The PDK used here is ASAP7 with modified .lib files: the timing, capacitance and power values were changed, while the .lef, .gds and wire RC files are unchanged. All results below are for the modified .lib, and differ from what the original PDK gives.

==> src/rtl/mau_pkg.sv <==
// Shared definitions for the memory access unit: access-size encodings,
// FSM state codes and the little-endian lane extract/merge helpers.
package mau_pkg;

    localparam logic [1:0] SZ_BYTE = 2'b00;
    localparam logic [1:0] SZ_HALF = 2'b01;
    localparam logic [1:0] SZ_WORD = 2'b10;

    localparam logic [1:0] ST_IDLE = 2'd0;
    localparam logic [1:0] ST_RD   = 2'd1;
    localparam logic [1:0] ST_WR   = 2'd2;
    localparam logic [1:0] ST_RESP = 2'd3;

    // Pull the addressed byte/half down to bit 0 and extend it.
    function automatic logic [31:0] lane_extract(input logic [31:0] word,
                                                 input logic [1:0]  size,
                                                 input logic [1:0]  lo,
                                                 input logic        sgn);
        logic [31:0] sh;
        sh = word >> {lo, 3'b000};
        case (size)
            SZ_BYTE: return {{24{sgn & sh[7]}},  sh[7:0]};
            SZ_HALF: return {{16{sgn & sh[15]}}, sh[15:0]};
            default: return word;
        endcase
    endfunction

    // Replace the addressed byte/half of word with the low bits of wdata.
    function automatic logic [31:0] lane_merge(input logic [31:0] word,
                                               input logic [31:0] wdata,
                                               input logic [1:0]  size,
                                               input logic [1:0]  lo);
        logic [31:0] mask;
        case (size)
            SZ_BYTE: mask = 32'h0000_00FF;
            SZ_HALF: mask = 32'h0000_FFFF;
            default: return wdata;
        endcase
        return (word & ~(mask << {lo, 3'b000})) | ((wdata & mask) << {lo, 3'b000});
    endfunction

endpackage

==> src/rtl/mau_lane_align.sv <==
// Combinational lane alignment: extract/extend for load return and
// read-modify-write merge for sub-word stores, selected by size and lane.
module mau_lane_align
    import mau_pkg::*;
(
    input  logic [31:0] word_i,
    input  logic [31:0] wdata_i,
    input  logic [1:0]  size_i,
    input  logic [1:0]  lo_i,
    input  logic        sgn_i,
    output logic [31:0] ext_o,
    output logic [31:0] merged_o
);

    // Both views are derived from the same fetched word.
    always_comb begin
        ext_o    = lane_extract(word_i, size_i, lo_i, sgn_i);
        merged_o = lane_merge(word_i, wdata_i, size_i, lo_i);
    end

endmodule

==> src/rtl/mem_access_unit.sv <==
// Load/store initiator for a word-only data memory. Sub-word stores use
// read-modify-write; loads return aligned and extended data.
// Optional: MAU_MISALIGN_TRAP_EN makes misaligned half/word accesses errors;
// otherwise the low address bits below the access size are ignored.
module mem_access_unit
    import mau_pkg::*;
#(
    parameter int DEPTH = 64,
    parameter int AW    = 6
) (
    input  logic        clk,
    input  logic        rst_n,
    input  logic        req_valid,
    output logic        req_ready,
    input  logic        req_we,
    input  logic [1:0]  req_size,
    input  logic        req_signed,
    input  logic [31:0] req_addr,
    input  logic [31:0] req_wdata,
    output logic        resp_valid,
    output logic [31:0] resp_rdata,
    output logic        resp_err,
    output logic [31:0] dm_addr,
    output logic [31:0] dm_wdata,
    output logic        dm_write,
    output logic        dm_read,
    input  logic [31:0] dm_rdata
);

    logic [1:0]  state_q, state_d;
    logic        req_ready_q, req_ready_d;
    logic        resp_valid_q, resp_valid_d;
    logic [31:0] resp_rdata_q, resp_rdata_d;
    logic        resp_err_q, resp_err_d;
    logic [31:0] dm_addr_q, dm_addr_d;
    logic [31:0] dm_wdata_q, dm_wdata_d;
    logic        dm_write_q, dm_write_d;
    logic        dm_read_q, dm_read_d;
    logic [1:0]  size_q, size_d;
    logic [1:0]  lo_q, lo_d;
    logic        sgn_q, sgn_d;
    logic        we_q, we_d;
    logic [31:0] wdata_q, wdata_d;

    logic          accept, req_err, mis_err;
    logic [AW-1:0] idx;
    logic [1:0]    lo_a;
    logic [31:0]   rd_ext, wr_merged;

    assign accept = req_valid && req_ready_q;
    assign idx    = req_addr[AW+1:2];

    // Lane within the word; sub-size bits are dropped so accesses stay aligned.
    always_comb begin
        case (req_size)
            SZ_BYTE: lo_a = req_addr[1:0];
            SZ_HALF: lo_a = {req_addr[1], 1'b0};
            default: lo_a = 2'b00;
        endcase
    end

    // Request rejection: out of range, reserved size, optionally misaligned.
    always_comb begin
`ifdef MAU_MISALIGN_TRAP_EN
        mis_err = ((req_size == SZ_HALF) && req_addr[0]) ||
                  ((req_size == SZ_WORD) && (|req_addr[1:0]));
`else
        mis_err = 1'b0;
`endif
        req_err = (|req_addr[31:AW+2]) ||
                  ({{(32-AW){1'b0}}, idx} >= 32'(DEPTH)) ||
                  (req_size == 2'b11) || mis_err;
    end

    mau_lane_align u_align (
        .word_i   (dm_rdata),
        .wdata_i  (wdata_q),
        .size_i   (size_q),
        .lo_i     (lo_q),
        .sgn_i    (sgn_q),
        .ext_o    (rd_ext),
        .merged_o (wr_merged)
    );

    // FSM next state and registered-output next values.
    always_comb begin
        state_d      = state_q;
        req_ready_d  = req_ready_q;
        resp_valid_d = resp_valid_q;
        resp_rdata_d = resp_rdata_q;
        resp_err_d   = resp_err_q;
        dm_addr_d    = dm_addr_q;
        dm_wdata_d   = dm_wdata_q;
        dm_write_d   = dm_write_q;
        dm_read_d    = dm_read_q;
        size_d       = size_q;
        lo_d         = lo_q;
        sgn_d        = sgn_q;
        we_d         = we_q;
        wdata_d      = wdata_q;
        case (state_q)
            ST_IDLE: if (accept) begin
                req_ready_d = 1'b0;
                size_d      = req_size;
                lo_d        = lo_a;
                sgn_d       = req_signed;
                we_d        = req_we;
                wdata_d     = req_wdata;
                if (req_err) begin
                    state_d      = ST_RESP;
                    resp_valid_d = 1'b1;
                    resp_err_d   = 1'b1;
                    resp_rdata_d = 32'h0;
                end else if (req_we && (req_size == SZ_WORD)) begin
                    state_d    = ST_WR;
                    dm_addr_d  = {{(32-AW){1'b0}}, idx};
                    dm_wdata_d = req_wdata;
                    dm_write_d = 1'b1;
                end else begin
                    state_d   = ST_RD;
                    dm_addr_d = {{(32-AW){1'b0}}, idx};
                    dm_read_d = 1'b1;
                end
            end
            ST_RD: begin
                dm_read_d = 1'b0;
                if (we_q) begin
                    state_d    = ST_WR;
                    dm_wdata_d = wr_merged;
                    dm_write_d = 1'b1;
                end else begin
                    state_d      = ST_RESP;
                    resp_valid_d = 1'b1;
                    resp_rdata_d = rd_ext;
                    resp_err_d   = 1'b0;
                end
            end
            ST_WR: begin
                state_d      = ST_RESP;
                dm_write_d   = 1'b0;
                resp_valid_d = 1'b1;
                resp_rdata_d = 32'h0;
                resp_err_d   = 1'b0;
            end
            default: begin
                state_d      = ST_IDLE;
                req_ready_d  = 1'b1;
                resp_valid_d = 1'b0;
                resp_rdata_d = 32'h0;
                resp_err_d   = 1'b0;
            end
        endcase
    end

    // State and output registers; reset aborts any access in flight.
    always_ff @(posedge clk or negedge rst_n) begin
        if (!rst_n) begin
            state_q      <= ST_IDLE;
            req_ready_q  <= 1'b1;
            resp_valid_q <= 1'b0;
            resp_rdata_q <= 32'h0;
            resp_err_q   <= 1'b0;
            dm_addr_q    <= 32'h0;
            dm_wdata_q   <= 32'h0;
            dm_write_q   <= 1'b0;
            dm_read_q    <= 1'b0;
            size_q       <= SZ_BYTE;
            lo_q         <= 2'b00;
            sgn_q        <= 1'b0;
            we_q         <= 1'b0;
            wdata_q      <= 32'h0;
        end else begin
            state_q      <= state_d;
            req_ready_q  <= req_ready_d;
            resp_valid_q <= resp_valid_d;
            resp_rdata_q <= resp_rdata_d;
            resp_err_q   <= resp_err_d;
            dm_addr_q    <= dm_addr_d;
            dm_wdata_q   <= dm_wdata_d;
            dm_write_q   <= dm_write_d;
            dm_read_q    <= dm_read_d;
            size_q       <= size_d;
            lo_q         <= lo_d;
            sgn_q        <= sgn_d;
            we_q         <= we_d;
            wdata_q      <= wdata_d;
        end
    end

    assign req_ready  = req_ready_q;
    assign resp_valid = resp_valid_q;
    assign resp_rdata = resp_rdata_q;
    assign resp_err   = resp_err_q;
    assign dm_addr    = dm_addr_q;
    assign dm_wdata   = dm_wdata_q;
    assign dm_write   = dm_write_q;
    assign dm_read    = dm_read_q;

endmodule

==> config.mk <==
export PLATFORM = asap7
export DESIGN_NAME = mem_access_unit
export DESIGN_NICKNAME = d
export VERILOG_FILES = /design/src/rtl/mau_pkg.sv /design/src/rtl/mau_lane_align.sv /design/src/rtl/mem_access_unit.sv
export SDC_FILE = /design/constraint.sdc
export NUM_CORES = 1
export LEC_CHECK = 0
export BUFFER_PORTS_ARGS = -buffer_cell BUFx2_ASAP7_75t_R
export CAP_MARGIN = 10
export CORE_UTILIZATION = 55
export CORNER = TC
export DETAILED_ROUTE_END_ITERATION = 7
export GPL_TIMING_DRIVEN = 0
export PLACE_DENSITY = 0.79
export SETUP_SLACK_MARGIN = 30.0
export SLEW_MARGIN = 10
export SYNTH_ARGS = -nofsm -noshare
export SYNTH_HDL_FRONTEND = slang
export SYNTH_HIERARCHICAL = 1
export SYNTH_MINIMUM_KEEP_SIZE = 0
export SYNTH_SLANG_ARGS = --single-unit
export TC_NLDM_LIB_FILES = /design/modified/asap7sc7p5t_AO_RVT_TT_nldm_211120.lib /design/modified/asap7sc7p5t_INVBUF_RVT_TT_nldm_220122.lib /design/modified/asap7sc7p5t_OA_RVT_TT_nldm_211120.lib /design/modified/asap7sc7p5t_SIMPLE_RVT_TT_nldm_211120.lib /design/modified/asap7sc7p5t_SEQ_RVT_TT_nldm_220123.lib
==> constraint.sdc <==
# times in ps, capacitances in fF
create_clock -name clk -period 358 [get_ports clk]
set_clock_uncertainty 10 [all_clocks]
set_input_delay 53.7 -clock clk [delete_from_list [all_inputs] [get_ports clk]]
set_output_delay 53.7 -clock clk [all_outputs]
set_load 2 [all_outputs]
==> asap7_excerpts/config.mk <==
# Some lines of asap7/config.mk
# A value set with ?= is a default, which the design's own settings replace.
export DONT_USE_CELLS          = *x1p*_ASAP7* *xp*_ASAP7*
export DONT_USE_CELLS          += SDF* ICG*
export IO_PLACER_H             ?= M4
export IO_PLACER_V             ?= M5
export PLACE_DENSITY ?= 0.60
export MIN_ROUTING_LAYER       ?= M2
export MIN_CLK_ROUTING_LAYER   ?= M4
export MAX_ROUTING_LAYER       ?= M7
==> asap7_excerpts/tech.lef <==
# Some lines of asap7/lef/asap7_tech_1x_201209.lef
LAYER M2
  TYPE ROUTING ;
  DIRECTION HORIZONTAL ;
  WIDTH 0.018 ;
  PITCH 0.045 0.036 ;
END M2
LAYER M3
  TYPE ROUTING ;
  DIRECTION VERTICAL ;
  PITCH 0.036 ;
  WIDTH 0.018 ;
END M3
LAYER M4
  TYPE ROUTING ;
  DIRECTION HORIZONTAL ;
  PITCH 0.048 ;
  WIDTH 0.024 ;
END M4
LAYER M5
  TYPE ROUTING ;
  DIRECTION VERTICAL ;
  PITCH 0.048 ;
  WIDTH 0.024 ;
END M5
LAYER M6
  TYPE ROUTING ;
  DIRECTION HORIZONTAL ;
  PITCH 0.064 ;
  WIDTH 0.032 ;
END M6
LAYER M7
  TYPE ROUTING ;
  DIRECTION VERTICAL ;
  PITCH 0.064 ;
  WIDTH 0.032 ;
  TYPE ROUTING ;
  DIRECTION VERTICAL ;
END M7
# Some lines of asap7/lef/asap7sc7p5t_28_R_1x_220121a.lef
SITE asap7sc7p5t
  CLASS CORE ;
  SIZE 0.054 BY 0.270 ;
END asap7sc7p5t
==> asap7_excerpts/setRC.tcl <==
# Some lines of asap7/setRC.tcl
# Resistance in kohm and capacitance in fF, per um of wire. Final timing uses extracted values instead.
set_layer_rc -layer M2 -resistance 4.62311E-02 -capacitance 1.84542E-01
set_layer_rc -layer M3 -resistance 3.63251E-02 -capacitance 1.53955E-01
set_layer_rc -layer M4 -resistance 2.03083E-02 -capacitance 1.89434E-01
set_layer_rc -layer M5 -resistance 1.93005E-02 -capacitance 1.71593E-01
set_layer_rc -layer M6 -resistance 1.18619E-02 -capacitance 1.76146E-01
set_layer_rc -layer M7 -resistance 1.25311E-02 -capacitance 1.47030E-01
set_wire_rc -signal -resistance 3.23151E-02 -capacitance 1.73323E-01
set_wire_rc -clock -resistance 5.13971E-02 -capacitance 1.44549E-01
==> asap7_excerpts/modified/cells.lib <==
/* modified .lib: these are not the original PDK's values */
/* An excerpt, not the whole library; the values are the modified ones that the flow read. Cells:
   for some kinds of gate, the type with the most total area after synthesis (run 1). Some cells of
   the worst setup path after synthesis (run 1) are included. Delay tables are given for some arcs
   of that path, cut to the rows and columns near its slews and loads. Where several tables fit an
   arc's edges, the slowest sets its delay; tables that set no delay on this path are left out.
   Further tables are examples, with their first few index points only. Units and nominal
   conditions, the same in each file, are given once. Everything else is left out. */
/* /design/modified/asap7sc7p5t_AO_RVT_TT_nldm_211120.lib (modified) */
library (asap7sc7p5t_AO_RVT_TT_nldm_211120) {
  delay_model : table_lookup;
  capacitive_load_unit (1,ff);
  leakage_power_unit : "1pW";
  time_unit : "1ps";
  voltage_unit : "1V";
  nom_voltage : 0.7;
  lu_table_template (delay_template_7x7_x1) {
    variable_1 : input_net_transition;
    variable_2 : total_output_net_capacitance;
  }
  power_lut_template (power_template_7x7_x1) {
    variable_1 : input_transition_time;
    variable_2 : total_output_net_capacitance;
  }
  cell (AO21x1_ASAP7_75t_R) {
    area : 0.08748;
    leakage_power () {
      value : 175.933;
    }
    pin (Y) {
      direction : output;
      function : "(A1 * A2) + (B)";
      timing () {
        related_pin : "A2";
        timing_sense : positive_unate;
        timing_type : combinational;
        cell_fall (delay_template_7x7_x1) {
          index_1 ("20, 40, 80");
          index_2 ("0.72, 1.44");
          values ( \
            "17.2706, 19.4993", \
            "20.9243, 23.2487", \
            "25.9996, 28.4022" \
          );
        }
      }
      internal_power () {
        related_pin : "B";
        when : "(!A1 * !A2)";
        rise_power (power_template_7x7_x1) {
          index_1 ("5, 10");
          index_2 ("0.72, 1.44, 2.88");
          values ( \
            "0.0606432, 0.0630756, 0.065067", \
            "0.0581472, 0.0604422, 0.0625068" \
          );
        }
      }
    }
    pin (A1) {
      direction : input;
      capacitance : 0.639429;
      rise_capacitance : 0.639429;
      fall_capacitance : 0.629601;
    }
    pin (A2) {
      direction : input;
      capacitance : 0.655523;
      rise_capacitance : 0.655523;
      fall_capacitance : 0.655051;
    }
    pin (B) {
      direction : input;
      capacitance : 0.656348;
      rise_capacitance : 0.649186;
      fall_capacitance : 0.656348;
    }
  }
}
/* /design/modified/asap7sc7p5t_INVBUF_RVT_TT_nldm_220122.lib (modified) */
library (asap7sc7p5t_INVBUF_RVT_TT_nldm_211120) {
  lu_table_template (delay_template_7x7_x1) {
    variable_1 : input_net_transition;
    variable_2 : total_output_net_capacitance;
  }
  power_lut_template (power_template_7x7_x1) {
    variable_1 : input_transition_time;
    variable_2 : total_output_net_capacitance;
  }
  cell (BUFx2_ASAP7_75t_R) {
    area : 0.0729;
    leakage_power () {
      value : 117.326;
    }
    pin (Y) {
      direction : output;
      function : "A";
    }
    pin (A) {
      direction : input;
      capacitance : 0.432766;
      rise_capacitance : 0.432766;
      fall_capacitance : 0.432726;
    }
  }
  cell (BUFx3_ASAP7_75t_R) {
    area : 0.08748;
    pin (Y) {
      direction : output;
      function : "A";
      timing () {
        related_pin : "A";
        timing_sense : positive_unate;
        timing_type : combinational;
        cell_fall (delay_template_7x7_x1) {
          index_1 ("5, 10");
          index_2 ("5.76, 11.52");
          values ( \
            "23.7567, 30.7392", \
            "25.5398, 32.546" \
          );
        }
      }
    }
    pin (A) {
      direction : input;
      capacitance : 0.509968;
      rise_capacitance : 0.509968;
      fall_capacitance : 0.509948;
    }
  }
  cell (INVx1_ASAP7_75t_R) {
    area : 0.04374;
    leakage_power () {
      value : 48.0893;
    }
    pin (Y) {
      direction : output;
      function : "!A";
      timing () {
        related_pin : "A";
        timing_sense : negative_unate;
        timing_type : combinational;
        cell_rise (delay_template_7x7_x1) {
          index_1 ("10, 20, 40, 80");
          index_2 ("1.44, 2.88");
          values ( \
            "10.6866, 15.9279", \
            "14.0471, 19.4714", \
            "19.0427, 25.9772", \
            "25.8734, 35.6414" \
          );
        }
      }
      internal_power () {
        related_pin : "A";
        rise_power (power_template_7x7_x1) {
          index_1 ("5, 10, 20");
          index_2 ("0.72, 1.44");
          values ( \
            "0.10334, 0.106043", \
            "0.0988014, 0.101352", \
            "0.0972102, 0.0988227" \
          );
        }
      }
    }
    pin (A) {
      direction : input;
      capacitance : 0.737714;
      rise_capacitance : 0.737714;
      fall_capacitance : 0.73738;
    }
  }
}
/* /design/modified/asap7sc7p5t_OA_RVT_TT_nldm_211120.lib (modified) */
library (asap7sc7p5t_OA_RVT_TT_nldm_211120) {
  lu_table_template (delay_template_7x7_x1) {
    variable_1 : input_net_transition;
    variable_2 : total_output_net_capacitance;
  }
  cell (OA211x2_ASAP7_75t_R) {
    area : 0.11664;
    leakage_power () {
      value : 123.588;
    }
    pin (Y) {
      direction : output;
      function : "(A1 * B * C) + (A2 * B * C)";
      timing () {
        related_pin : "C";
        timing_sense : positive_unate;
        timing_type : combinational;
        when : "(A1 * A2 * B)";
        cell_fall (delay_template_7x7_x1) {
          index_1 ("10, 20");
          index_2 ("1.44, 2.88");
          values ( \
            "32.0778, 35.4629", \
            "34.9463, 38.3278" \
          );
        }
      }
    }
    pin (A1) {
      direction : input;
      capacitance : 0.405116;
      rise_capacitance : 0.400992;
      fall_capacitance : 0.405116;
    }
    pin (A2) {
      direction : input;
      capacitance : 0.429034;
      rise_capacitance : 0.42882;
      fall_capacitance : 0.429034;
    }
    pin (B) {
      direction : input;
      capacitance : 0.326864;
      rise_capacitance : 0.326864;
      fall_capacitance : 0.321666;
    }
    pin (C) {
      direction : input;
      capacitance : 0.335697;
      rise_capacitance : 0.335697;
      fall_capacitance : 0.32856;
    }
  }
}
/* /design/modified/asap7sc7p5t_SIMPLE_RVT_TT_nldm_211120.lib (modified) */
library (asap7sc7p5t_SIMPLE_RVT_TT_nldm_211120) {
  lu_table_template (delay_template_7x7_x1) {
    variable_1 : input_net_transition;
    variable_2 : total_output_net_capacitance;
  }
  cell (AND2x2_ASAP7_75t_R) {
    area : 0.08748;
    leakage_power () {
      value : 206.705;
    }
    pin (Y) {
      direction : output;
      function : "(A * B)";
      timing () {
        related_pin : "A";
        timing_sense : positive_unate;
        timing_type : combinational;
        cell_rise (delay_template_7x7_x1) {
          index_1 ("5, 10");
          index_2 ("1.44, 2.88, 5.76");
          values ( \
            "18.4443, 21.8454, 27.7545", \
            "19.594, 22.9849, 28.9167" \
          );
        }
      }
    }
    pin (A) {
      direction : input;
      capacitance : 0.594491;
      rise_capacitance : 0.594491;
      fall_capacitance : 0.578227;
    }
    pin (B) {
      direction : input;
      capacitance : 0.647376;
      rise_capacitance : 0.647011;
      fall_capacitance : 0.647376;
    }
  }
  cell (NAND2x1_ASAP7_75t_R) {
    area : 0.08748;
    leakage_power () {
      value : 71.1637;
    }
    pin (Y) {
      direction : output;
      function : "(!A) + (!B)";
      timing () {
        related_pin : "A";
        timing_sense : negative_unate;
        timing_type : combinational;
        cell_fall (delay_template_7x7_x1) {
          index_1 ("5, 10, 20");
          index_2 ("0.72, 1.44");
          values ( \
            "6.95618, 8.91461", \
            "8.19547, 10.1748", \
            "9.89213, 12.221" \
          );
        }
      }
    }
    pin (A) {
      direction : input;
      capacitance : 0.851557;
      rise_capacitance : 0.851557;
      fall_capacitance : 0.820415;
    }
    pin (B) {
      direction : input;
      capacitance : 0.851685;
      rise_capacitance : 0.850405;
      fall_capacitance : 0.851685;
    }
  }
  cell (NOR2x1_ASAP7_75t_R) {
    area : 0.08748;
    leakage_power () {
      value : 93.5516;
    }
    pin (Y) {
      direction : output;
      function : "(!A * !B)";
      timing () {
        related_pin : "A";
        timing_sense : negative_unate;
        timing_type : combinational;
        cell_rise (delay_template_7x7_x1) {
          index_1 ("5, 10, 20");
          index_2 ("0.72, 1.44");
          values ( \
            "8.73638, 11.3774", \
            "10.1517, 12.8136", \
            "12.3989, 15.3609" \
          );
        }
      }
    }
    pin (A) {
      direction : input;
      capacitance : 1.1015;
      rise_capacitance : 1.06012;
      fall_capacitance : 1.1015;
    }
    pin (B) {
      direction : input;
      capacitance : 1.1189;
      rise_capacitance : 1.1189;
      fall_capacitance : 1.11618;
    }
  }
  cell (OR3x1_ASAP7_75t_R) {
    area : 0.08748;
    leakage_power () {
      value : 82.9807;
    }
    pin (Y) {
      direction : output;
      function : "(A) + (B) + (C)";
      timing () {
        related_pin : "A";
        timing_sense : positive_unate;
        timing_type : combinational;
        cell_rise (delay_template_7x7_x1) {
          index_1 ("5, 10, 20");
          index_2 ("0.72, 1.44, 2.88");
          values ( \
            "12.5064, 15.3831, 20.8499", \
            "14.0816, 16.9528, 22.4282", \
            "16.7841, 19.6623, 25.1437" \
          );
        }
      }
    }
    pin (A) {
      direction : input;
      capacitance : 0.561934;
      rise_capacitance : 0.561934;
      fall_capacitance : 0.559941;
    }
    pin (B) {
      direction : input;
      capacitance : 0.525409;
      rise_capacitance : 0.514656;
      fall_capacitance : 0.525409;
    }
    pin (C) {
      direction : input;
      capacitance : 0.525681;
      rise_capacitance : 0.513924;
      fall_capacitance : 0.525681;
    }
  }
  cell (TIEHIx1_ASAP7_75t_R) {
    area : 0.04374;
    leakage_power () {
      value : 1.21003;
    }
    pin (H) {
      direction : output;
      function : "1";
    }
  }
}
/* /design/modified/asap7sc7p5t_SEQ_RVT_TT_nldm_220123.lib (modified) */
library (asap7sc7p5t_SEQ_RVT_TT_nldm_220123) {
  lu_table_template (delay_template_7x7) {
    variable_1 : input_net_transition;
    variable_2 : total_output_net_capacitance;
  }
  power_lut_template (passive_power_template_7x1) {
    variable_1 : input_transition_time;
  }
  cell (DFFASRHQNx1_ASAP7_75t_R) {
    area : 0.37908;
    leakage_power () {
      value : 210.645;
    }
    pin (QN) {
      direction : output;
      function : "IQN";
      timing () {
        related_pin : "CLK";
        timing_sense : non_unate;
        timing_type : rising_edge;
        cell_fall (delay_template_7x7) {
          index_1 ("5, 10, 20");
          index_2 ("0.72, 1.44");
          values ( \
            "63.8259, 70.9223", \
            "65.9139, 73.0266", \
            "70.0099, 77.1246" \
          );
        }
      }
    }
    pin (CLK) {
      direction : input;
      capacitance : 0.416609;
      rise_capacitance : 0.416609;
      fall_capacitance : 0.414986;
      internal_power () {
        when : "(!D * !RESETN * !SETN * !QN)";
        rise_power (passive_power_template_7x1) {
          index_1 ("5, 10, 20");
          values ( \
            "0.165549, 0.163747, 0.160721" \
          );
        }
      }
    }
    pin (D) {
      direction : input;
      capacitance : 0.505511;
      rise_capacitance : 0.505511;
      fall_capacitance : 0.50288;
    }
    pin (RESETN) {
      direction : input;
      capacitance : 0.665811;
      rise_capacitance : 0.665811;
      fall_capacitance : 0.663592;
    }
    pin (SETN) {
      direction : input;
      capacitance : 0.971505;
      rise_capacitance : 0.969516;
      fall_capacitance : 0.971505;
    }
    ff (IQN,IQNN) {
      clear : "!SETN";
      clocked_on : "CLK";
      next_state : "!D";
      preset : "!RESETN";
    }
  }
}
The following results are with the modified .lib, not the original.
Word level (Yosys, flattened, before mapping)
Index checks and enable logic that the tools add are counted.
{"block": "op_classes", "n_shift": 3, "n_eq_ne": 13, "reduce_logical": 18, "mux": 35, "bitwise_logic": 8}
{"op": "two-way mux 32 bit", "count": 8}
{"op": "one-hot mux 32 bit (2 select lines)", "count": 4}
{"op": "bitwise AND 32 bit", "count": 2}
{"op": "<< shifter 32 x 5 -> 32 bit", "count": 2}
{"op": "inverter 32 bit", "count": 1}
{"op": "bitwise OR 32 bit", "count": 1}
{"op": "right shift 32 x 5 -> 16 bit", "count": 1}
{"op": "OR reduction 24 bit", "count": 1}
{"op": "!= test 2 bit (second input constant)", "count": 7}
{"op": "two-way mux 1 bit", "count": 13}
{"op": "AND reduction 5 bit", "count": 2}
{"op": "== test 2 x 1 -> 1 bit (second input constant)", "count": 3}
{"op": "== test 2 bit (second input constant)", "count": 3}
{"op": "logical NOT 2 bit", "count": 3}
{"op": "two-way mux 2 bit", "count": 3}
{"op": "one-hot mux 1 bit (2 select lines)", "count": 3}
{"op": "one-hot mux 1 bit (3 select lines)", "count": 2}
{"op": "one-hot mux 2 bit (3 select lines)", "count": 1}
{"op": "AND reduction 3 bit", "count": 2}
{"op": "one-hot mux 2 bit (2 select lines)", "count": 1}
{"op": "AND reduction 2 bit", "count": 2}
{"op": "AND reduction 4 bit", "count": 1}
{"op": "OR reduction 2 bit", "count": 2}
{"op": "nonzero test 3 bit", "count": 1}
{"op": "other kinds (5)", "count": 8}
{"block": "word_totals", "reg_bits": 115, "elab_cells": 91, "inputBits": 103}

Longest topological paths before layout
Gate-level depths: netlist (run 1).
{"block": "depth", "word_depth": 9, "ltp_mapped": 11, "depth_no_buf": 9}

By module
Netlist (run 1), hierarchy kept.
{"module": "mem_access_unit", "area_each_um2": 82.858, "n_inst": 1, "cells_each": 589}
{"module": "mau_lane_align", "area_each_um2": 23.518, "n_inst": 1, "cells_each": 236}

Worst setup path before layout (run 1)
Ideal clock, no wire load.
{"block": "synth_timing", "kind": "register to register", "startpoint": "register size_q[1]", "endpoint": "register dm_wdata_q[30], in the netlist dm_wdata[30]", "path_stages_with_launch": 12, "path_buffers": 2, "required_ps": 317.1, "arrival_time_ps": 282.1, "slack_ps": 35.0, "cell_sequence": "DFFASRHQNx1 INVx1 INVx1 BUFx2 AO21x1 BUFx3 NAND2x1 AO221x1 OA21x2 NAND2x1 OA211x2 AOI22x1"}
{"block": "synth_between", "elab_chain_len": 9, "elab_cells_between_ends": 13}
{"item": "from (decl)", "line": "mem_access_unit.sv:39", "source": "logic [1:0] size_q, size_d;"}
{"item": "from (signal assigned)", "line": "mem_access_unit.sv:182", "source": "size_q <= size_d;"}
{"item": "== test 2 x 1 -> 1 bit / logical NOT 2 bit (equally long branches)", "line": "mau_pkg.sv:34", "source": "case (size)"}
{"item": "one-hot mux 32 bit (2 select lines)", "line": "mau_pkg.sv:34"}
{"item": "<< shifter 32 x 5 -> 32 bit", "line": "mau_pkg.sv:39", "source": "return (word & ~(mask << {lo, 3'b000})) | ((wdata & mask) << {lo, 3'b000});"}
{"item": "inverter 32 bit", "line": "mau_pkg.sv:39"}
{"item": "bitwise AND 32 bit", "line": "mau_pkg.sv:39"}
{"item": "bitwise OR 32 bit", "line": "mau_pkg.sv:39"}
{"item": "two-way mux 32 bit (*)", "line": "mau_pkg.sv:39"}
{"item": "named net wr_merged[30]", "line": "mem_access_unit.sv:48", "source": "logic [31:0] rd_ext, wr_merged;"}
{"item": "two-way mux 32 bit (*)", "line": "mem_access_unit.sv:127", "source": "if (we_q) begin"}
{"item": "one-hot mux 32 bit (2 select lines) (*)", "line": "mem_access_unit.sv:101", "source": "case (state_q)"}
{"item": "to (signal assigned)", "line": "mem_access_unit.sv:179", "source": "dm_wdata_q <= dm_wdata_d;"}
{"item": "to (decl)", "line": "mem_access_unit.sv:36", "source": "logic [31:0] dm_wdata_q, dm_wdata_d;"}
The timed path passes the listed nets; every way through them passes the cells marked *. The select of a mux whose other input is x is not followed.
A chain may end at the register's enable or synchronous reset.

Final worst setup path (run 1)
{"block": "layout_timing", "startpoint": "register lo_q[0]", "endpoint": "register resp_rdata_q[29], in the netlist resp_rdata[29]"}
{"block": "layout_between", "elab_chain_len": 5, "elab_cells_between_ends": 6}
{"item": "from (decl)", "line": "mem_access_unit.sv:40", "source": "logic [1:0] lo_q, lo_d;"}
{"item": "from (signal assigned)", "line": "mem_access_unit.sv:183", "source": "lo_q <= lo_d;"}
{"item": "right shift 32 x 5 -> 16 bit (*)", "line": "mau_pkg.sv:20", "source": "sh = word >> {lo, 3'b000};"}
{"item": "bitwise AND 1 bit, on equally long branches", "line": "mau_pkg.sv:23, mau_pkg.sv:22"}
{"item": "one-hot mux 32 bit (2 select lines) (*)", "line": "mau_pkg.sv:21", "source": "case (size)"}
{"item": "named net rd_ext[29]", "line": "mem_access_unit.sv:48"}
{"item": "two-way mux 32 bit (*)", "line": "mem_access_unit.sv:127"}
{"item": "one-hot mux 32 bit (2 select lines) (*)", "line": "mem_access_unit.sv:101"}
{"item": "to (signal assigned)", "line": "mem_access_unit.sv:176", "source": "resp_rdata_q <= resp_rdata_d;"}
{"item": "to (decl)", "line": "mem_access_unit.sv:33", "source": "logic [31:0] resp_rdata_q, resp_rdata_d;"}
Marked as above.

Cells and area after synthesis (run 1), for the excerpt's cell types
{"cell_type": "DFFASRHQNx1", "count": 115, "total_area_um2": 43.594}
{"cell_type": "AO21x1", "count": 121, "total_area_um2": 10.585}
{"cell_type": "INVx1", "count": 154, "total_area_um2": 6.736}
{"cell_type": "AND2x2", "count": 67, "total_area_um2": 5.861}
{"cell_type": "OA211x2", "count": 49, "total_area_um2": 5.715}
{"cell_type": "BUFx2", "count": 76, "total_area_um2": 5.540}
{"cell_type": "NAND2x1", "count": 38, "total_area_um2": 3.324}
{"cell_type": "OR3x1", "count": 10, "total_area_um2": 0.875}
{"cell_type": "BUFx3", "count": 4, "total_area_um2": 0.350}
{"cell_type": "NOR2x1", "count": 4, "total_area_um2": 0.350}
{"cell_type": "TIEHIx1", "count": 1, "total_area_um2": 0.044}
{"cell_type": "types not in the excerpt (26)", "count": 186, "total_area_um2": 23.401}
{"cell_type": "all cells", "count": 825, "total_area_um2": 106.376}

Cell delays on the worst setup path before layout (run 1)
Ideal clock, no wire load.
{"block": "synth_path_start", "kind": "register to register", "launch_clock_arrival_ps": 0.0}
{"cell_type": "DFFASRHQNx1", "pins": "CLK -> QN", "edge_in_out": "rise -> fall", "input_transition_ps": 0.0, "fanout": 1, "load_fF": 0.74, "cell_delay_ps": 61.9}
{"cell_type": "INVx1", "pins": "A -> Y", "edge_in_out": "fall -> rise", "input_transition_ps": 26.1, "fanout": 4, "load_fF": 2.30, "cell_delay_ps": 19.1}
{"cell_type": "INVx1", "pins": "A -> Y", "edge_in_out": "rise -> fall", "input_transition_ps": 24.0, "fanout": 3, "load_fF": 1.69, "cell_delay_ps": 14.0}
{"cell_type": "BUFx2", "pins": "A -> Y", "edge_in_out": "fall -> fall", "input_transition_ps": 15.6, "fanout": 10, "load_fF": 5.57, "cell_delay_ps": 31.6}
{"cell_type": "AO21x1", "pins": "A2 -> Y", "edge_in_out": "fall -> fall", "input_transition_ps": 24.2, "fanout": 1, "load_fF": 0.51, "cell_delay_ps": 17.4}
{"cell_type": "BUFx3", "pins": "A -> Y", "edge_in_out": "fall -> fall", "input_transition_ps": 6.4, "fanout": 10, "load_fF": 6.94, "cell_delay_ps": 25.7}
{"cell_type": "NAND2x1", "pins": "B -> Y", "edge_in_out": "fall -> rise", "input_transition_ps": 21.0, "fanout": 8, "load_fF": 3.31, "cell_delay_ps": 23.0}
{"cell_type": "AO221x1", "pins": "A2 -> Y", "edge_in_out": "rise -> rise", "input_transition_ps": 35.4, "fanout": 1, "load_fF": 0.48, "cell_delay_ps": 23.5}
{"cell_type": "OA21x2", "pins": "B -> Y", "edge_in_out": "rise -> rise", "input_transition_ps": 8.8, "fanout": 1, "load_fF": 0.85, "cell_delay_ps": 17.6}
{"cell_type": "NAND2x1", "pins": "A -> Y", "edge_in_out": "rise -> fall", "input_transition_ps": 8.3, "fanout": 1, "load_fF": 0.33, "cell_delay_ps": 6.7}
{"cell_type": "OA211x2", "pins": "C -> Y", "edge_in_out": "fall -> fall", "input_transition_ps": 10.5, "fanout": 1, "load_fF": 1.12, "cell_delay_ps": 31.5}
{"cell_type": "AOI22x1", "pins": "B1 -> Y", "edge_in_out": "fall -> rise", "input_transition_ps": 12.0, "fanout": 1, "load_fF": 0.51, "cell_delay_ps": 10.1}
{"block": "synth_capture", "arrival_time_ps": 282.1, "required_ps": 317.1, "slack_ps": 35.0}

The following results are with the modified .lib, not the original.
==> flow_metrics.tcl, run 1 <==
set metrics [dict create \
    rrSetupSlack_ps 32 \
    wirelength_microns 2860 \
    root_buffer "BUFx4" \
    cpPeakStageDelay_ps 75 \
    crit_arrival_ps 373 \
    yosys_warnings 33 \
    register_area_sq_um 43.6 \
    holdPathEnd "lo_q[0]" \
    top_layer_used "M5" \
    fin_cells 1360 \
    h-tree-depth 4 \
    synthSimpleGateAreaFrac_pct 12.2 \
    mostFrequentLayoutCells "325 x BUFx2, 152 x INVx1, 121 x AO21x1, 115 x DFFASRHQNx1, 115 x TIEHIx1" \
    cap_violations 0 \
    critPathKind "flip-flop to flip-flop" \
    grt-ovfl-total 0 \
    synth_area_per_cell_sq_um 0.129 \
    rows 51 \
    clock-sinks 115 \
    num_vias 9423 \
    reg2reg_from "lo_q[0]" \
    period_minus_slack_ps 326 \
    numCtsBuffers 17 \
    clk_pin_slew_ps 14 \
    hold_ws_ps 1.59 \
    crit_slowest_cell "DFFASRHQNx1" \
    placedCellCount 1244 \
    cp_cell_sequence "INVx1 -> BUFx12f -> AND4x1 -> BUFx6f -> AO32x1 -> OA21x2 -> BUFx12f -> BUFx12f -> AO21x2 -> AO32x1" \
    placed_cell_area_sq_um 129 \
    grtUsageTotal_pct 13.6 \
    tns_ps 0 \
    synth_compound_area_share_pct 32.6 \
    first_pass_iters 4 \
    n_fill_cell 1049 \
    min_from "req_addr[0]" \
    yosys.area.top_type "DFFASRHQNx1" \
    cts_tree "done" \
    clock_path_buffers 2 \
    ir_drop_v 0.00450 \
    wl_m3_microns 1400 \
    hold_violations 0 \
    leakage_nw 111 \
    wl_m2_microns 931 \
    portBuffers 176 \
    tightest_slew_ps 112 \
    dieWidth_microns 15.9 \
    wl_m4_microns 376 \
    netlist.area_leader.share_pct 41.0 \
    areaGrowthSynthToFinish_pct 32.6 \
    antennaDiodeCount 0 \
    cp.required_ps 405 \
    period_share_pct 91.0 \
    wl_per_cell_microns 2.11 \
    synth_xor_area_share_pct 0 \
    synth-adder-area-share_pct 0 \
    crit_fanout 10 \
    powerDensity_nw_per_um2 14600 \
    fin_nets 1348 \
    grt_pass1_wl_microns 4280 \
    die_area_sq_um 253 \
    grt_pass1_vias 8520 \
    initial_core_util_pct 55.7 \
    whs_path_depth 5 \
    slew_viol_final 0 \
    ys_ff_latch 115 \
    dp_hpwl_microns 2200 \
    grt_max_degree 55 \
    path_common_cell "BUFx12f" \
    cpLargestDelayFamily "buffers and inverters" \
    fmax_mhz 3070 \
    synth_comb_area_leader "compound AO/OA/AOI/OAI gates" \
    insertion_delay_ps 86 \
    ys_top_cells_by_area "DFFASRHQNx1 41%, AO21x1 10%, INVx1 6.3%" \
    synth_area_sq_um 106 \
    setup_viol 0 \
    vias_per_cell 6.93 \
    gp_congestion 0.632 \
    io_pins 204 \
    drive_above_1_share_pct 44.3 \
    ff2ff_path_depth 10 \
    drt_iter0_drc 284 \
    hold_path_class "input pin to flip-flop" \
    synth_cell_types 37 \
    reg2reg_to "resp_rdata[29]" \
    final_antenna_net_count 0 \
    status "complete, no violations" \
    multiInputGateArea_sq_um 47.9 \
    yosysSeqAreaShare_pct 41.0 \
    rsz0062_at_grt "yes" \
    postLayoutCellArea_sq_um 141 \
    endpoint_kind "flip-flop" \
    worst-path-buf-inv 5 \
    mostFrequentLayoutCell "BUFx2" \
    relSlewSlack_pct 65.0 \
    drcViolationCount 0 \
    die_h_microns 15.9 \
    coreArea_sq_um 191 \
    synthCells 825 \
    crit_path_start_kind "flip-flop" \
]
[sequential cells by signal, summed over array words and instances, names as in the netlist]
register,cells
dm_wdata,32
resp_rdata,32
wdata_q,32
dm_addr,6
lo_q,2
size_q,2
state_q,2
dm_read,1
dm_write,1
req_ready,1
resp_err,1
resp_valid,1
sgn_q,1
we_q,1
[repair_timing]
action | CTS | global route
hold buffers | 65 | 15
setup buffers | 1 | 3
endpoints found under the hold margin | 207 | 15
pin swaps | 0 | 1
endpoints found under the setup margin | 28 | 34
gates resized for setup | 7 | 18
[where the power goes]
group	total (mW)	internal, mW	switching [mW]	leakage [nW]
logic	1.30	0.483	0.818	90.6
registers	0.428	0.347	0.0802	13.9
clock network	0.327	0.175	0.152	6.34
[how the worst max path moves through the flow]
| stage | startpoint | end | slack (ps) | cells after the start |
|---|---|---|---|---|
| 6_report | lo_q[0] | resp_rdata[29] | 32 | 10 |
| 5_1_grt | lo_q[0] | resp_rdata[29] | 27 | 10 |
| 4_1_cts | size_q[1] | dm_wdata[11] | 28 | 11 |
| 3_5_place_dp | size_q[1] | dm_wdata[30] | 11 | 11 |
| 3_3_place_gp | rst_n | req_ready | -7 | 1 |
| 2_1_floorplan | size_q[1] | dm_wdata[30] | 35 | 11 |
[per-layer routing]
metal | vias up | GRT usage [%]
M7 | - | 0
M6 | 0 | 0
M5 | 0 | 5.05
M4 | 139 | 4.42
M3 | 845 | 27.5
M2 | 4943 | 29.8
M1 | 3496 | -
[area by class of cell]
cell class                      count  share of cell area (%)
Buffer                             93                    6.12
Clock buffer                       24                    3.28
Clock inverter                      8                   0.362
Inverter                          156                    4.90
Multi-Input combinational cell    459                    34.0
Sequential cell                   115                    30.9
Tap cell                          102                    2.11
Tie cell                          141                    4.37
Timing Repair Buffer              262                    14.0
[synthesized netlist by cell type]
library cell  instances
AND5x1                1
AO22x1               18
AND3x1               10
AO21x1              121
AO31x2                1
AO32x2                8
OAI22x1               1
DFFASRHQNx1         115
INVx4                 1
BUFx3                 4
AO221x2               1
OR2x2                 3
OR3x1                10
NOR3x1                1
AOI21x1               3
NAND3x1               1
OA211x2              49
NOR2x1                4
AO21x2               10
TIEHIx1               1
BUFx6f               10
INVx1               154
AO22x2                2
INVx2                 1
BUFx2                76
AOI22x1              35
AO221x1              12
AOI211x1              1
AO32x1               27
NAND2x1              38
AND2x2               67
OR4x1                 8
AND4x1                2
OA21x2               23
OAI21x1               2
TIELOx1               1
BUFx12f               3
[kinds of logic after synthesis]
group,Yosys count
compound gates,314
buf+inv,249
simple gates,145
flops,115
other cells,2
[worst reg2reg max path: stages, from the launching register on]
cell,delay [ps]
DFFASRHQNx1,75
INVx1,21
BUFx12f,24
AND4x1,30
BUFx6f,24
AO32x1,23
OA21x2,21
BUFx12f,19
BUFx12f,20
AO21x2,14
AO32x1,18
[metrics by stage]
stage / utilization [%] / power, mW / worst slack [ps]
floorplan: - / 1.42 / 35.0
global placement: 67.1 / 1.66 / -7.06
CTS: 72.8 / 2.02 / 27.9
detailed placement: 67.5 / 1.67 / 10.7
global route: 73.8 / 2.14 / 27.3
finish: 73.8 / 2.06 / 32.1
(Power assumes the default switching activity.)
==> run 2: changes to the inputs <==
--- a/config.mk
+++ b/config.mk
@@ -12,6 +12,7 @@
 export DETAILED_ROUTE_END_ITERATION = 7
 export GPL_TIMING_DRIVEN = 0
 export PLACE_DENSITY = 0.79
+export REMOVE_ABC_BUFFERS = 1
 export SETUP_SLACK_MARGIN = 30.0
 export SLEW_MARGIN = 10
 export SYNTH_ARGS = -nofsm -noshare
The following results are with the modified .lib, not the original.
==> flow_metrics.tcl, run 2 (same netlist as run 1, synthesis figures left out) <==
set metrics [dict create \
    num_vias 9562 \
    rsz0062_at_grt "yes" \
    areaGrowthSynthToFinish_pct 32.1 \
    crit_fanout 16 \
    die_area_sq_um 253 \
    placed_cell_area_sq_um 124 \
    io_pins 204 \
    crit_path_start_kind "flip-flop" \
    portBuffers 177 \
    die_h_microns 15.9 \
    grt_pass1_wl_microns 4360 \
    dp_worst_setup_slack_ps -142 \
    leakage_nw 111 \
    grt_max_degree 52 \
    placedCellCount 1166 \
    initial_core_util_pct 55.7 \
    fmax_mhz 3050 \
    wl_per_cell_microns 2.24 \
    setup_viol 0 \
    hold_violations 0 \
    clock-sinks 115 \
    dieWidth_microns 15.9 \
    wl_m2_microns 880 \
    final.setup.worst_slack_ps 30.2 \
    cp.required_ps 407 \
    drt_iter0_drc 306 \
    slew_viol_final 0 \
    rows 51 \
    wl_m4_microns 492 \
    grt_pass1_vias 8430 \
    fin_cells 1315 \
    final_antenna_net_count 0 \
    ir_drop_v 0.00465 \
    mostFrequentLayoutCell "BUFx2" \
    wl_m3_microns 1460 \
    numCtsBuffers 17 \
    coreArea_sq_um 191 \
    rrSetupSlack_ps 30 \
    fin_nets 1303 \
    vias_per_cell 7.27 \
    clk_pin_slew_ps 15 \
    antennaDiodeCount 0 \
    grt-ovfl-total 0 \
    period_share_pct 91.6 \
    postLayoutCellArea_sq_um 141 \
    powerDensity_nw_per_um2 15100 \
    tightest_slew_ps 120 \
    relSlewSlack_pct 62.5 \
    critPathKind "flip-flop to flip-flop" \
    tns_ps 0 \
    wirelength_microns 2950 \
    cap_violations 0 \
    endpoint_kind "flip-flop" \
    first_pass_iters 4 \
    drive_above_1_share_pct 42.9 \
    drcViolationCount 0 \
    mostFrequentLayoutCells "255 x BUFx2, 150 x INVx1, 120 x AO21x1, 115 x DFFASRHQNx1, 115 x TIEHIx1" \
    cts_tree "done" \
    root_buffer "BUFx4" \
    hold_path_class "input pin to flip-flop" \
    insertion_delay_ps 84 \
    clock_path_buffers 2 \
    gp_congestion 0.584 \
    crit_arrival_ps 377 \
    dp_hpwl_microns 1910 \
    period_minus_slack_ps 328 \
    h-tree-depth 4 \
    status "complete, no violations" \
    grtUsageTotal_pct 13.8 \
]
## run 2: cell count changes in the layout (fill, tap and decap cells not counted), moves of 3 or more
cell,delta
BUFx2,-70
BUFx3,+11
BUFx16f,+5
INVx2,-5
BUFx4f,+4
BUFx12,+3
BUFx12f,-3
INVx3,+3
## run 2: layer usage
metal	share of wire (%)	vias up	global-route usage, %
M7	0	-	0
M6	0	0	0
M5	3.9	2	3.64
M4	17	148	6.00
M3	49	1025	27.6
M2	30	4969	30.7
M1	-	3418	-
## run 2: worst paths after layout
kind / endpoint / cells after the start / startpoint
min in group asynchronous: dm_wdata[18] / 4 / rst_n
min: dm_addr[2] / 4 / req_addr[4]
max: resp_rdata[18] / 8 / size_q[1]
min reg2reg: dm_wdata[16] / 1 / dm_wdata[16]
max in group asynchronous: req_ready / 4 / rst_n
max reg2reg: resp_rdata[18] / 8 / size_q[1]
## run 2: worst max-delay path, cell delays in order, from the launching register on
cell and delay [ps]:
DFFASRHQNx1 79, INVx3 14, BUFx16f 26, INVx13 11
AND4x2 44, AO32x1 26, OA21x2 40, AO21x1 20
AO32x2 20
## run 2: layout make-up
cell class	instances	area [sq um]
fill	962	50.5
multi-input combinational	463	49.1
timing repair inverter	4	0.350
tap	102	2.97
clock buffer	28	5.42
inverter	156	7.19
clock inverter	4	0.262
timing repair buffer	302	25.5
tie	141	6.17
sequential	115	43.6
## run 2: stage by stage
stage | power (mW) | util [%] | hold WS (ps)
final | 2.13 | 73.6 | 1.33
after global routing | 2.20 | 73.6 | 0.0660
after CTS | 2.09 | 72.6 | 0.158
after detailed placement | 1.62 | 64.8 | 53.9
after global placement | 1.57 | 62.9 | 54.9
after floorplan | 1.33 | - | 11.2
## run 2: power by group
| part | internal, mW | switching, mW |
|---|---|---|
| Clock | 0.200 | 0.152 |
| Sequential | 0.347 | 0.0851 |
| Combinational | 0.495 | 0.846 |
| Total | 1.04 | 1.08 |
## run 2: what timing repair did
| item | 4_1_cts | 5_1_grt |
|---|---|---|
| pin swaps | 5 | 11 |
| endpoints found under the hold margin | 118 | 13 |
| gates resized for setup | 33 | 7 |
| gates cloned | 8 | 1 |
| hold buffers | 65 | 13 |
| setup endpoints to repair | 77 | 49 |
| setup buffers | 25 | 5 |
==> run 3: changes to the inputs <==
--- a/config.mk
+++ b/config.mk
@@ -7,11 +7,12 @@
 export LEC_CHECK = 0
 export BUFFER_PORTS_ARGS = -buffer_cell BUFx2_ASAP7_75t_R
 export CAP_MARGIN = 10
-export CORE_UTILIZATION = 55
+export CORE_UTILIZATION = 40
 export CORNER = TC
+export CTS_BUF_LIST = BUFx16f_ASAP7_75t_R
 export DETAILED_ROUTE_END_ITERATION = 7
 export GPL_TIMING_DRIVEN = 0
-export PLACE_DENSITY = 0.79
+export PLACE_DENSITY = 0.61
 export REMOVE_ABC_BUFFERS = 1
 export SETUP_SLACK_MARGIN = 30.0
 export SLEW_MARGIN = 10
The following results are with the modified .lib, not the original.
==> flow_metrics.tcl, run 3 (same netlist as run 1, synthesis figures left out) <==
set metrics [dict create \
    period_minus_slack_ps 325 \
    initial_core_util_pct 40.4 \
    grt-ovfl-total 0 \
    h-tree-depth 4 \
    numCtsBuffers 17 \
    setup_viol 0 \
    dp_hpwl_microns 2060 \
    crit_slowest_cell "DFFASRHQNx1" \
    crit_fanout 10 \
    grt_pass1_wl_microns 4570 \
    portBuffers 177 \
    cap_violations 0 \
    grt_max_degree 44 \
    crit_arrival_ps 345 \
    clk_pin_slew_ps 11 \
    postLayoutCoreUtil_pct 52.2 \
    cpLargestDelayFamily "compound AO/OA/AOI/OAI gates" \
    status "complete, no violations" \
    hold_violations 0 \
    mostFrequentLayoutCells "178 x BUFx2, 155 x INVx1, 120 x AO21x1, 115 x DFFASRHQNx1, 115 x TIEHIx1" \
    vias_per_cell 7.12 \
    mostFrequentLayoutCell "BUFx2" \
    period_share_pct 90.8 \
    clock-sinks 115 \
    slew_viol_final 0 \
    dp_worst_setup_slack_ps -160 \
    io_pins 204 \
    die_h_microns 18.3 \
    cp.required_ps 378 \
    clock_path_buffers 2 \
    drt_iter0_drc 287 \
    p_total_mw 2.22 \
    hold_ws_ps 2.58 \
    cp_cell_sequence "INVx3 -> BUFx16f -> INVx13 -> AO21x2 -> NAND2x2 -> AO221x1 -> OA21x2 -> NAND2x1 -> OA211x2 -> AOI22x1" \
    rsz0062_at_grt "yes" \
    insertion_delay_ps 66 \
    final.setup.worst_slack_ps 33.0 \
    ir_drop_v 0.00731 \
    tns_ps 0 \
    powerDensity_nw_per_um2 16100 \
    wirelength_microns 3080 \
    die_area_sq_um 335 \
    wl_per_cell_microns 2.44 \
    rows 60 \
    drive_above_1_share_pct 38.7 \
    cpPeakStageDelay_ps 78 \
    antennaDiodeCount 0 \
    grt_pass1_vias 8002 \
    placed_cell_area_sq_um 125 \
    grtUsageTotal_pct 10.9 \
    placedCellCount 1186 \
    dieWidth_microns 18.3 \
    first_pass_iters 4 \
    tightest_slew_ps 117 \
    fmax_mhz 3080 \
    fin_nets 1232 \
    cts_tree "done" \
    postLayoutCellArea_sq_um 137 \
    areaGrowthSynthToFinish_pct 29.1 \
    critPathKind "flip-flop to flip-flop" \
    endpoint_kind "flip-flop" \
    drcViolationCount 0 \
    final_antenna_net_count 0 \
    relSlewSlack_pct 63.5 \
    leakage_nw 109 \
    num_vias 8989 \
    crit_path_start_kind "flip-flop" \
    gp_congestion 0.567 \
    worst-path-buf-inv 3 \
    coreArea_sq_um 263 \
    hold_path_class "input pin to async pin" \
    root_buffer "BUFx16f" \
    fin_cells 1262 \
]
run 3: cell type report:
| type | count | area [sq um] |
|---|---|---|
| inverter | 156 | 7.22 |
| timing repair buffer | 231 | 20.6 |
| timing repair inverter | 4 | 0.335 |
| multi-input combinational | 463 | 48.6 |
| tap | 120 | 3.50 |
| clock inverter | 11 | 0.598 |
| sequential | 115 | 43.6 |
| clock buffer | 21 | 6.74 |
| tie | 141 | 6.17 |
| fill | 1494 | 126 |
run 3: worst paths after layout:
| path | from | endpoint | slack [ps] | depth (start not counted) |
|---|---|---|---|---|
| max in group asynchronous | rst_n | resp_rdata[26] | 200 | 4 |
| worst min register to register | dm_wdata[18] | dm_wdata[18] | 56 | 1 |
| worst min-delay path | rst_n | dm_wdata[21] | 3 | 2 |
| worst max register to register | size_q[1] | dm_wdata[30] | 33 | 10 |
| min in group clk | req_addr[3] | dm_addr[1] | 4 | 3 |
| worst max-delay path | size_q[1] | dm_wdata[30] | 33 | 10 |
run 3: report_power, final:
group	leakage [nW]	internal, mW	switching [mW]	total [mW]
registers	13.9	0.348	0.0825	0.431
clock network	9.70	0.265	0.176	0.441
logic	85.7	0.497	0.847	1.34
total	109	1.11	1.11	2.22
run 3: worst register-to-register path, stage by stage, from the launching register on:
cell,delay [ps]
DFFASRHQNx1,78
INVx3,15
BUFx16f,24
INVx13,18
AO21x2,30
NAND2x2,26
AO221x1,27
OA21x2,18
NAND2x1,7
OA211x2,32
AOI22x1,10
run 3: what timing repair did:
item                                   CTS  global route
resized for setup                       29             6
endpoints found under the hold margin   33             0
setup buffers                           22            11
hold buffers                             2             0
setup endpoints to repair               93            41
pin swaps                                3             6
gates cloned                             8             1
run 3: layer usage:
layer / part of all wire (%) / wire length (microns) / track usage, %
M2: 36 / 1100 / 24.7
M3: 46 / 1430 / 20.7
M4: 14 / 426 / 5.31
M5: 3.9 / 120 / 3.14
M6: 0 / 0 / 0
M7: 0 / 0 / 0
